$ cat config.mk
export PLATFORM = ihp-sg13g2
export DESIGN_NAME = aes_dom_byte_io
export DESIGN_NICKNAME = d
export VERILOG_FILES = /design/src/rtl/aes_dom_byte_io.sv
export SDC_FILE = /design/constraint.sdc
export NUM_CORES = 1
export LEC_CHECK = 0
export ABC_AREA = 1
export ABC_CLOCK_PERIOD_IN_PS = 10000
export BUFFER_PORTS_ARGS = -buffer_cell sg13g2_buf_4
export CAP_MARGIN = 20
export CELL_PAD_IN_SITES_DETAIL_PLACEMENT = 2
export CELL_PAD_IN_SITES_GLOBAL_PLACEMENT = 2
export CORE_MARGIN = 35
export CORE_UTILIZATION = 33
export DETAILED_ROUTE_END_ITERATION = 10
export HOLD_SLACK_MARGIN = 0.1
export PLACE_DENSITY_LB_ADDON = 0.1
export SLEW_MARGIN = 40
export SYNTH_ARGS = -nofsm -noshare
export SYNTH_HDL_FRONTEND = slang
export SYNTH_SLANG_ARGS = --single-unit
$ cat constraint.sdc
create_clock -name clk -period 10 [get_ports clk]
set_clock_uncertainty 0.05 [all_clocks]
set_input_delay 2 -clock clk [delete_from_list [all_inputs] [get_ports clk]]
set_output_delay 2 -clock clk [all_outputs]
set_load 0.01 [all_outputs]
$ cat src/rtl/aes_dom_byte_io.sv
// Byte-serial adapter between 128-bit plaintext/key registers and a byte-serial AES DOM core.
// Feeds plaintext/key bytes, collects ciphertext bytes, drives the scope trigger and a watchdog.
module aes_dom_byte_io #(
   parameter int unsigned NBYTES  = 16,
   parameter int unsigned TIMEOUT = 1024
) (
   input  logic                  clk,
   input  logic                  rst,
   input  logic                  start,
   input  logic [8*NBYTES-1:0]   ptxt,
   input  logic [8*NBYTES-1:0]   key,
   input  logic [7:0]            trg_delay,
   output logic                  core_start,
   output logic [7:0]            pin,
   output logic [7:0]            kin,
   input  logic                  core_done,
   input  logic [7:0]            cout,
   output logic [8*NBYTES-1:0]   ctxt,
   output logic                  busy,
   output logic                  valid,
   output logic                  err,
   output logic                  trg
);

   localparam int unsigned W       = 8 * NBYTES;
   localparam int unsigned CNT_W   = $clog2(NBYTES + 1);
   localparam int unsigned WD_W    = (TIMEOUT > 1) ? $clog2(TIMEOUT + 1) : 1;
   localparam int unsigned WD_LAST = (TIMEOUT == 0) ? 0 : TIMEOUT - 1;

   typedef enum logic [1:0] {
      S_IDLE,
      S_LOAD,
      S_WAIT,
      S_COLLECT
   } state_t;

   state_t             state, state_nxt;
   logic [W-1:0]       p_sr, p_sr_nxt;
   logic [W-1:0]       k_sr, k_sr_nxt;
   logic [CNT_W-1:0]   cnt, cnt_nxt;
   logic [WD_W-1:0]    wd, wd_nxt;
   logic [7:0]         tcnt, tcnt_nxt;
   logic               core_start_nxt;
   logic [7:0]         pin_nxt, kin_nxt;
   logic [W-1:0]       ctxt_nxt;
   logic               busy_nxt, valid_nxt, err_nxt, trg_nxt;

   // State and all registered outputs
   always_ff @(posedge clk or posedge rst) begin
      if (rst) begin
         state      <= S_IDLE;
         p_sr       <= '0;
         k_sr       <= '0;
         cnt        <= '0;
         wd         <= '0;
         tcnt       <= '0;
         core_start <= 1'b0;
         pin        <= '0;
         kin        <= '0;
         ctxt       <= '0;
         busy       <= 1'b0;
         valid      <= 1'b0;
         err        <= 1'b0;
         trg        <= 1'b0;
      end else begin
         state      <= state_nxt;
         p_sr       <= p_sr_nxt;
         k_sr       <= k_sr_nxt;
         cnt        <= cnt_nxt;
         wd         <= wd_nxt;
         tcnt       <= tcnt_nxt;
         core_start <= core_start_nxt;
         pin        <= pin_nxt;
         kin        <= kin_nxt;
         ctxt       <= ctxt_nxt;
         busy       <= busy_nxt;
         valid      <= valid_nxt;
         err        <= err_nxt;
         trg        <= trg_nxt;
      end
   end

   // Next-state and next-output logic
   always_comb begin
      state_nxt      = state;
      p_sr_nxt       = p_sr;
      k_sr_nxt       = k_sr;
      cnt_nxt        = cnt;
      wd_nxt         = wd;
      ctxt_nxt       = ctxt;
      busy_nxt       = busy;
      err_nxt        = err;
      core_start_nxt = 1'b0;
      valid_nxt      = 1'b0;
      pin_nxt        = 8'h00;
      kin_nxt        = 8'h00;
      // Trigger counter runs regardless of FSM state; trg fires the cycle after it reads 1
      trg_nxt        = (tcnt == 8'd1);
      tcnt_nxt       = (tcnt != 8'd0) ? tcnt - 8'd1 : tcnt;

      case (state)
         S_IDLE: begin
            if (start) begin
               p_sr_nxt       = ptxt;
               k_sr_nxt       = key;
               cnt_nxt        = '0;
               err_nxt        = 1'b0;
               core_start_nxt = 1'b1;
               busy_nxt       = 1'b1;
               tcnt_nxt       = trg_delay;
               state_nxt      = S_LOAD;
            end
         end

         S_LOAD: begin
            if (cnt == CNT_W'(NBYTES)) begin
               wd_nxt    = '0;
               state_nxt = S_WAIT;
            end else begin
               pin_nxt  = p_sr[W-1 -: 8];
               kin_nxt  = k_sr[W-1 -: 8];
               p_sr_nxt = {p_sr[W-9:0], 8'h00};
               k_sr_nxt = {k_sr[W-9:0], 8'h00};
               cnt_nxt  = cnt + CNT_W'(1);
            end
         end

         S_WAIT: begin
            if (core_done) begin
               ctxt_nxt  = {ctxt[W-9:0], cout};
               cnt_nxt   = CNT_W'(1);
               state_nxt = S_COLLECT;
            end else if (TIMEOUT != 0) begin
               // Counter stops at TIMEOUT; reaching it aborts without touching ctxt
               wd_nxt = wd + WD_W'(1);
               if (wd == WD_W'(WD_LAST)) begin
                  err_nxt   = 1'b1;
                  busy_nxt  = 1'b0;
                  state_nxt = S_IDLE;
               end
            end
         end

         S_COLLECT: begin
            ctxt_nxt = {ctxt[W-9:0], cout};
            cnt_nxt  = cnt + CNT_W'(1);
            if (cnt == CNT_W'(NBYTES - 1)) begin
               valid_nxt = 1'b1;
               busy_nxt  = 1'b0;
               state_nxt = S_IDLE;
            end
         end

         default: state_nxt = S_IDLE;
      endcase
   end

endmodule

==> results of run 1 <==
how the worst min path moves through the flow:
stage | startpoint | endpoint | slack, ns | cells past startpoint
after floorplan | tcnt[2]$_DFF_PP0_ | trg$_DFF_PP0_ | 0.19 | 1
after global placement | tcnt[2]$_DFF_PP0_ | trg$_DFF_PP0_ | 0.20 | 1
after detailed placement | tcnt[2]$_DFF_PP0_ | trg$_DFF_PP0_ | 0.21 | 1
after CTS | k_sr[124]$_DFFE_PP0P_ | kin[4]$_DFF_PP0_ | 0.22 | 1
after global routing | tcnt[2]$_DFF_PP0_ | trg$_DFF_PP0_ | 0.23 | 1
final | tcnt[2]$_DFF_PP0_ | trg$_DFF_PP0_ | 0.22 | 1
synth_stat cells (all sizes together):
cell type,n,area share
dfrbpq,431,0.58
nand2,364,0.073
o21ai,355,0.089
inv,232,0.035
a21oi,192,0.057
buf,155,0.060
nor2b,127,0.032
a221oi,112,0.045
nor2,86,0.018
nand3,9,0.0022
nand2b,7,0.0017
nor3,6,0.0021
nand4,5,0.0015
nor4,3,0.0012
mux2,2,0.0010
xnor2,2,0.00080
a21o,1,0.00035
a22oi,1,0.00030
nand3b,1,0.00035
flip-flops by register name, indices dropped and copies added (netlist names):
| name | flops |
|---|---|
| core_start | 1 |
| pin | 8 |
| kin | 8 |
| p_sr | 128 |
| ctxt | 128 |
| trg | 1 |
| valid | 1 |
| tcnt | 8 |
| wd | 11 |
| k_sr | 128 |
| err | 1 |
| state | 2 |
| busy | 1 |
| cnt | 5 |
power by group:
group / switching (mW) / internal (mW)
sequential: 0.276 / 3.54
clock: 0.519 / 0.945
combinational: 1.40 / 0.969
cell type report:
class / instances / area, um2
Inverter: 232 / 1280
Clock inverter: 1 / 5.44
Multi-Input combinational cell: 1273 / 11800
Clock buffer: 65 / 2950
Timing Repair Buffer: 713 / 8250
Sequential cell: 431 / 21100
Fill cell: 7047 / 63700
cell families (layout without fill, tap and decap cells):
group / Yosys count / in the layout / synth area share
compound gates: 661 / 661 / 0.191
simple gates: 608 / 608 / 0.132
flops: 431 / 431 / 0.580
buf+inv: 387 / 1011 / 0.0951
xor+xnor: 2 / 2 / 0.000798
mux: 2 / 2 / 0.000997
layer usage:
metal	track usage	part of all wire	vias up	wire [um]
Metal5	0	0	-	0
Metal4	0.000647	0.0048	0	494
Metal3	0.139	0.47	69	48400
Metal2	0.188	0.52	7639	53200
Metal1	-	-	8558	-
through the flow:
stage               utilization  hold WS [ns]  setup WS, ns  instance area, um2  cells
floorplan                     -         0.187         0.497               36400   2091
global placement          0.389         0.204          5.73               42500   2649
detailed placement        0.389         0.213          5.64               42500   2649
CTS                       0.416         0.224          6.00               45400   2715
global route              0.416         0.233          5.83               45400   2715
finish                    0.416         0.217          6.04               45400   2715
==> qor.csv, run 1 <==
metric;value;unit
status;complete, no violations;
viasPerCell;5.99;
slowest_stage;buf_1;
drv_fanout;0;
fp-row-count;87;
yosysWarnings;1;
hold_class;flop to flop;
crit_cells;10;
ff2ff_path_depth;14;
n_antenna_cell;0;
drtIter0Drc;664;
core;109000;um2
start_util;0.334;
crit_chain;buf_4, inv_1, buf_1, buf_1, buf_1, buf_1, buf_1, buf_1, buf_1, buf_1;
slew_violations;0;
vias;16300;
syn_avg_cell_area;17.4;um2
min_period;3.96;ns
clk_latency;0.29;ns
taps;0;
die_area;162000;um2
grt_pass1_wl;149000;um
start_kind;input port;
drtPass1Iterations;4;
synth_cell_types;30;
grt.total_usage;0.0808;
drcViolationCount;0;
setup_viol;0;
maxSlewHeadroom;0.887;
critPathCapture;p_sr[72]$_DFFE_PP0P_;
synth.net_count;2367;
top_level_ports;425;
rsz0062_at_grt;no;
synth_cells;2091;
clkSinkCount;431;
critical_path.endpoint_type;asynchronous set/reset pin;
cts_tree;done;
cts_setup_buffers;0;
synth_area;36400;um2
cp.arrival;4.02;ns
io_buffers;424;
path_buf_inv;10;
nets;2990;
max_cap_violations;0;
period_share;0.396;
syn_to_final_growth;24.8;%
cts_made_buffers;63;
path_delay_family;buffers and inverters;
setup_tns;0;ns
routed_wl;102000;um
crit_type;input port to asynchronous set/reset pin;
grt_pass1_vias;18800;
drive_above_1_share;0.212;
critPathLaunch;rst;
worst_pin_slew;0.282;ns
cpPeakStageDelay;0.26;ns
cts-root-buf;buf_16;
crit_top_cell;buf_1;
die_h;402;um
hold_viol_final;0;
worstPathRequired;10.06;ns
clk_pin_slew_worst_paths;0.03;ns
die_x;402;um
r2r-start;state[0]$_DFFE_PP0P_;
crit_fanout;8;
synth_seq_area_share;0.580;
clock_path_buffers;3;
grt_overflow;0;
cts_htree_levels;3;
place_hpwl;84600;um
fmax;252;MHz
vdd_drop_max;4.84;mV
grt_max_degree;9;
synth-seq-cells;431;
avgRoutedWirePerCell;37.6;um
total_power;7.66;mW
r2r_setup_slack;7.41;ns
cts_resized;0;
mostFrequentLayoutCell;dfrbpq_1;
p_leak;4240;nW
cts_hold_buf;0;
gp_congestion;0.567;
r2r_end;k_sr[69]$_DFFE_PP0P_;
final_cell_mix;dfrbpq_1 (431), buf_4 (424), nand2_1 (358), o21ai_1 (355), buf_1 (289);
ant_nets;0;
power.density;169;nW/um2
antenna_found_initial;0;
No activity file was read; power rests on OpenSTA's default activity.
==> run 2: changes to the inputs <==
--- a/config.mk
+++ b/config.mk
@@ -6,7 +6,7 @@
 export NUM_CORES = 1
 export LEC_CHECK = 0
 export ABC_AREA = 1
-export ABC_CLOCK_PERIOD_IN_PS = 10000
+export ABC_CLOCK_PERIOD_IN_PS = 3500
 export BUFFER_PORTS_ARGS = -buffer_cell sg13g2_buf_4
 export CAP_MARGIN = 20
 export CELL_PAD_IN_SITES_DETAIL_PLACEMENT = 2
==> constraint.sdc (replaced) <==
create_clock -name clk -period 3.5 [get_ports clk]
set_clock_uncertainty 0.05 [all_clocks]
set_input_delay 0.7 -clock clk [delete_from_list [all_inputs] [get_ports clk]]
set_output_delay 0.7 -clock clk [all_outputs]
set_load 0.01 [all_outputs]
==> run 2 against run 1 <==
  * Sequential share of layout area down 0.11 points
  * Cell area up 0.24%
  * Cell count up 0.33%
  * Non-clock buffer count up 9
  * Global-route usage up 0.22 points
==> qor.csv, run 2 (same netlist as run 1, synthesis figures left out) <==
metric;value;unit;change
die_area;162000;um2;unchanged
cts_resized;0;;unchanged
maxSlewHeadroom;0.882;;-0.00500
syn_to_final_growth;25.1;%;
worst_pin_slew;0.295;ns;+0.0125 ns
vdd_drop_max;13.7;mV;+180%
taps;0;;unchanged
max_cap_violations;0;;unchanged
slew_violations;0;;unchanged
gp_congestion;0.570;;+0.42%
top_level_ports;425;;unchanged
grt_pass1_wl;152000;um;+2.1%
drive_above_1_share;0.215;;+0.00297
die_h;402;um;unchanged
core;109000;um2;unchanged
clk_latency;0.30;ns;about the same
drtPass1Iterations;4;;unchanged
start_kind;flop;;
cp.arrival;2.30;ns;-1.72 ns
drv_fanout;0;;unchanged
crit_type;flop to flop;;
grt_pass1_vias;18600;;-0.82%
setup_tns;0;ns;unchanged
n_antenna_cell;0;;unchanged
reg.largest.list;ctxt x128, k_sr x128, p_sr x128;;
mostFrequentLayoutCell;dfrbpq_1;;
critical_path.endpoint_type;flop;;
final_cell_mix;dfrbpq_1 (431), buf_4 (425), nand2_1 (358), o21ai_1 (355), buf_1 (289);;
hold_class;flop to flop;;
crit_fanout;8;;unchanged
instances_no_fill;2724;;+0.33%
grt_max_degree;9;;unchanged
power.density;483;nW/um2;+190%
clk_pin_slew_worst_paths;0.03;ns;about the same
place_hpwl;86300;um;+2.0%
cts_made_buffers;63;;unchanged
ant_nets;0;;unchanged
fmax;459;MHz;
antenna_found_initial;0;;unchanged
routed_wl;105000;um;+2.7%
drcViolationCount;0;;unchanged
viasPerCell;6.01;;+0.26%
rsz0062_at_grt;no;;
nets;2999;;+0.30%
period_share;0.622;;
cts_setup_buffers;0;;unchanged
avgRoutedWirePerCell;38.5;um;+2.3%
fp-row-count;87;;unchanged
cts-root-buf;buf_16;;
cts_tree;done;;
io_buffers;424;;unchanged
worstPathRequired;3.62;ns;-6.44 ns
p_leak;4230;nW;-0.15%
clock_path_buffers;3;;unchanged
grt_overflow;0;;unchanged
cts_htree_levels;3;;unchanged
die_x;402;um;unchanged
hold_viol_final;0;;unchanged
start_util;0.334;;unchanged
dp_cells;2658;;+0.34%
grt.total_usage;0.0830;;+0.00223
status;complete, no violations;;
vias;16400;;+0.60%
cts_hold_buf;0;;unchanged
min_period;2.18;ns;
setup_viol;0;;unchanged
drtIter0Drc;632;;-4.8%
clkSinkCount;431;;unchanged
[run 2: cell types whose count changed in the layout (fill, tap and decap cells not counted)]
| cell | before | now |
|---|---|---|
| buf_8 | 0 | 1 |
| buf_2 | 0 | 7 |
| inv_4 | 2 | 3 |
| buf_4 | 424 | 425 |
| inv_1 | 225 | 224 |
[run 2: area by class of cell]
cell class                      count  area (um2)
Clock buffer                       65        2950
Clock inverter                      1        5.44
Timing Repair Buffer              722        8350
Sequential cell                   431       21100
Fill cell                        7060       63600
Inverter                          232        1290
Multi-Input combinational cell   1273       11800
[run 2: stage by stage]
stage / power (mW) / utilization / worst slack [ns] / hold WS [ns] / instance area, um2
after floorplan: 15.4 / - / 0.685 / 0.187 / 36400
after global placement: 17.7 / 0.390 / 1.27 / 0.201 / 42600
after detailed placement: 17.9 / 0.390 / 1.16 / 0.208 / 42600
after CTS: 22.2 / 0.417 / 1.28 / 0.214 / 45500
after global routing: 23.3 / 0.417 / 1.06 / 0.223 / 45500
final: 22.0 / 0.417 / 1.32 / 0.212 / 45500
[run 2: worst max-delay path, stage by stage (launching register included)]
cell and delay, ns:
dfrbpq_1 0.29, nor2_2 0.15, inv_2 0.14, buf_1 0.22, buf_1 0.23, buf_1 0.23, buf_1 0.16, buf_1 0.19
buf_1 0.18, nor2b_1 0.07, a221oi_1 0.10, a21oi_1 0.05
[run 2: report_power, final]
| part | internal, mW | switching [mW] |
|---|---|---|
| combinational | 2.80 | 4.07 |
| clock | 2.70 | 1.51 |
| sequential | 10.1 | 0.784 |
[run 2: final timing paths]
path                                           start                   end  slack, ns  depth (start not counted)
worst max-delay path            state[1]$_DFFE_PP0P_  p_sr[32]$_DFFE_PP0P_       1.32                         11
worst max register to register  state[1]$_DFFE_PP0P_  p_sr[32]$_DFFE_PP0P_       1.32                         11
worst min-delay path               tcnt[2]$_DFF_PP0_         trg$_DFF_PP0_       0.21                          1
max in group asynchronous                        rst      kin[1]$_DFF_PP0_       1.79                          6
min in group asynchronous                        rst  p_sr[88]$_DFFE_PP0P_       0.80                          3
worst min register to register     tcnt[2]$_DFF_PP0_         trg$_DFF_PP0_       0.21                          1
[run 2: layer usage]
metal   up-vias  GRT usage  wire length, um
Metal1     8605          -                -
Metal2     7666      0.198            55700
Metal3       92      0.139            48500
Metal4        0          0              619
Metal5        -          0                0
==> run 3: changes to the inputs <==
--- a/config.mk
+++ b/config.mk
@@ -5,14 +5,14 @@
 export SDC_FILE = /design/constraint.sdc
 export NUM_CORES = 1
 export LEC_CHECK = 0
-export ABC_AREA = 1
-export ABC_CLOCK_PERIOD_IN_PS = 3500
+export ABC_AREA = 0
+export ABC_CLOCK_PERIOD_IN_PS = 2100
 export BUFFER_PORTS_ARGS = -buffer_cell sg13g2_buf_4
 export CAP_MARGIN = 20
 export CELL_PAD_IN_SITES_DETAIL_PLACEMENT = 2
 export CELL_PAD_IN_SITES_GLOBAL_PLACEMENT = 2
 export CORE_MARGIN = 35
-export CORE_UTILIZATION = 33
+export CORE_UTILIZATION = 40
 export DETAILED_ROUTE_END_ITERATION = 10
 export HOLD_SLACK_MARGIN = 0.1
 export PLACE_DENSITY_LB_ADDON = 0.1
==> constraint.sdc (replaced) <==
create_clock -name clk -period 2.1 [get_ports clk]
set_clock_uncertainty 0.05 [all_clocks]
set_input_delay 0.42 -clock clk [delete_from_list [all_inputs] [get_ports clk]]
set_output_delay 0.42 -clock clk [all_outputs]
set_load 0.01 [all_outputs]
==> run 3 against run 2 <==
  * Clock power up 64%
  * Combinational power up 77%
  * Sequential share of layout area up 0.61 points
  * Utilization up 9.1 points
  * Flip-flop and latch count unchanged
==> qor.csv, run 3 <==
metric;value;unit;change
status;complete, no violations;;
crit_type;flop to flop;;
dpl-instance-area;42000;um2;-1.4%
cts_htree_levels;3;;unchanged
clock_path_buffers;3;;unchanged
synth.area.top_cells;dfrbpq_1 (59%), mux2_1 (31%), buf_16 (2.8%);;
cts_setup_buffers;0;;unchanged
cts-root-buf;buf_16;;
nets;2215;;-26%
place_hpwl;72800;um;-16%
grt.total_usage;0.0812;;-0.00179
drive_above_1_share;0.267;;+0.0523
holdCritStartpoint;p_sr[123]$_DFFE_PP0P_;;
ant_nets;0;;unchanged
routed_wl;87000;um;-17%
rsz0062_at_grt;no;;
mostFrequentLayoutCell;mux2_1;;
min_period;1.65;ns;-0.526 ns
synth_area;36100;um2;-0.88%
dr_wl_metal4;237;um;-62%
die_h;370;um;-7.9%
reg.largest.list;ctxt x128, k_sr x128, p_sr x128;;
cts_resized;0;;unchanged
top_level_ports;425;;unchanged
clkSinkCount;431;;unchanged
setup_viol;0;;unchanged
cts_hold_buf;0;;unchanged
drv_fanout;0;;unchanged
r2r-start;state[0]$_DFFE_PP0P_;;
start_util;0.408;;+0.0741
cp.arrival;1.77;ns;-0.53 ns
gp_congestion;0.567;;-0.39%
synth_cells;1338;;-36%
synth_top_area_cell;dfrbpq_1;;
synth_top_area_share;0.586;;+0.00517
p_leak;3090;nW;-27%
period_share;0.786;;+0.164
hold_viol_final;0;;unchanged
cts_tree;done;;
die_area;137000;um2;-15%
avgRoutedWirePerCell;44.9;um;+17%
n_antenna_cell;0;;unchanged
drtIter0Drc;417;;-34%
drtPass1Iterations;4;;unchanged
viasPerCell;6.22;;+3.6%
clk_pin_slew_worst_paths;0.02;ns;about the same
fmax;606;MHz;+32%
power.density;819;nW/um2;+70%
wl_metal2;46300;um;-17%
syn_avg_cell_area;27.0;um2;+55%
hold_class;flop to flop;;
synth_cell_types;32;;+6.7%
setup_tns;0;ns;unchanged
maxSlewHeadroom;0.867;;-0.0157
synth_seq_area_share;0.586;;+0.00517
taps;0;;unchanged
synth_most_common_cell;mux2_1;;
vias;12100;;-26%
worstPathRequired;2.22;ns;-1.40 ns
design_area;44900;um2;-1.3%
slew_violations;0;;unchanged
synth-seq-cells;431;;unchanged
nFillCells;4920;;-30%
whs;0.221;ns;+0.00867 ns
critical_path.endpoint_type;flop;;
crit_fanout;8;;unchanged
ys.flop_type;dfrbpq_1;;
core;88500;um2;-19%
grt_pass1_wl;124000;um;-18%
vdd_drop_max;8.04;mV;-41%
grt_pass1_vias;14300;;-23%
start_kind;flop;;
fp-row-count;78;;-10%
worst_pin_slew;0.334;ns;+0.0393 ns
die_x;370;um;-7.9%
wl_metal3;40500;um;-16%
final_cell_mix;mux2_1 (613), dfrbpq_1 (431), buf_4 (426), buf_1 (195), buf_16 (65);;
max_cap_violations;0;;unchanged
synthTopCellsByCount;mux2_1 (613), dfrbpq_1 (431), and2_1 (37), buf_1 (30);;
critPathLaunch;state[0]$_DFFE_PP0P_;;
antenna_found_initial;0;;unchanged
syn_to_final_growth;24.6;%;
io_buffers;424;;unchanged
cts_made_buffers;63;;unchanged
yosysWarnings;1;;unchanged
drcViolationCount;0;;unchanged
grt_max_degree;9;;unchanged
grt_overflow;0;;unchanged
synth.net_count;1614;;-32%
clk_latency;0.29;ns;about the same
run 3: final cells by class:
type	count	area, um2	share of cell area
timing repair buffer	642	7850	0.175
inverter	8	61.7	0.00137
multi-input combinational	793	13000	0.288
sequential	431	21100	0.470
clock buffer	65	2950	0.0656
clock inverter	1	5.44	0.000121
run 3: cells by family (layout without fill, tap and decap cells):
| kind of cell | Yosys count | in the layout | synth area share |
|---|---|---|---|
| flops | 431 | 431 | 0.586 |
| mux | 613 | 613 | 0.308 |
| compound gates | 60 | 60 | 0.0183 |
| xor+xnor | 6 | 6 | 0.00242 |
| buf+inv | 114 | 716 | 0.0552 |
| simple gates | 114 | 114 | 0.0301 |
run 3: power by group:
group / internal [mW] / total [mW] / switching (mW)
sequential: 16.2 / 17.7 / 1.45
combinational: 7.81 / 12.2 / 4.43
clock: 4.50 / 6.89 / 2.40
total: 28.5 / 36.8 / 8.28
run 3: critical path, cell delays in order, from the launching register on:
cell and delay (ns):
dfrbpq_1 0.21, nand2b_1 0.19, buf_2 0.22, buf_1 0.23
buf_1 0.25, mux2_1 0.25, mux2_1 0.13
run 3: routing by layer:
layer | vias up | track usage | share of wire
Metal3 | 35 | 0.137 | 0.47
Metal2 | 5684 | 0.193 | 0.53
Metal4 | 0 | 0 | 0.0027
Metal5 | - | 0 | 0
Metal1 | 6356 | - | -
run 3: through the flow:
step                      cells  total power, mW   util  worst slack (ns)
final                      1940             36.8  0.508             0.449
after global routing       1940             38.5  0.508             0.292
after CTS                  1940             37.2  0.508             0.395
after detailed placement   1874             30.2  0.475             0.373
after global placement     1874             29.9  0.475             0.376
after floorplan            1338             27.7      -             0.474
run 3: path summary, 6_finish.rpt:
check / end / slack [ns] / cells after the start
max: p_sr[120]$_DFFE_PP0P_ / 0.45 / 6
max reg2reg: p_sr[120]$_DFFE_PP0P_ / 0.45 / 6
min reg2reg: pin[3]$_DFF_PP0_ / 0.22 / 1
min: pin[3]$_DFF_PP0_ / 0.22 / 1
min in group asynchronous: k_sr[74]$_DFFE_PP0P_ / 0.41 / 3
max in group asynchronous: ctxt[118]$_DFFE_PP0P_ / 1.00 / 5
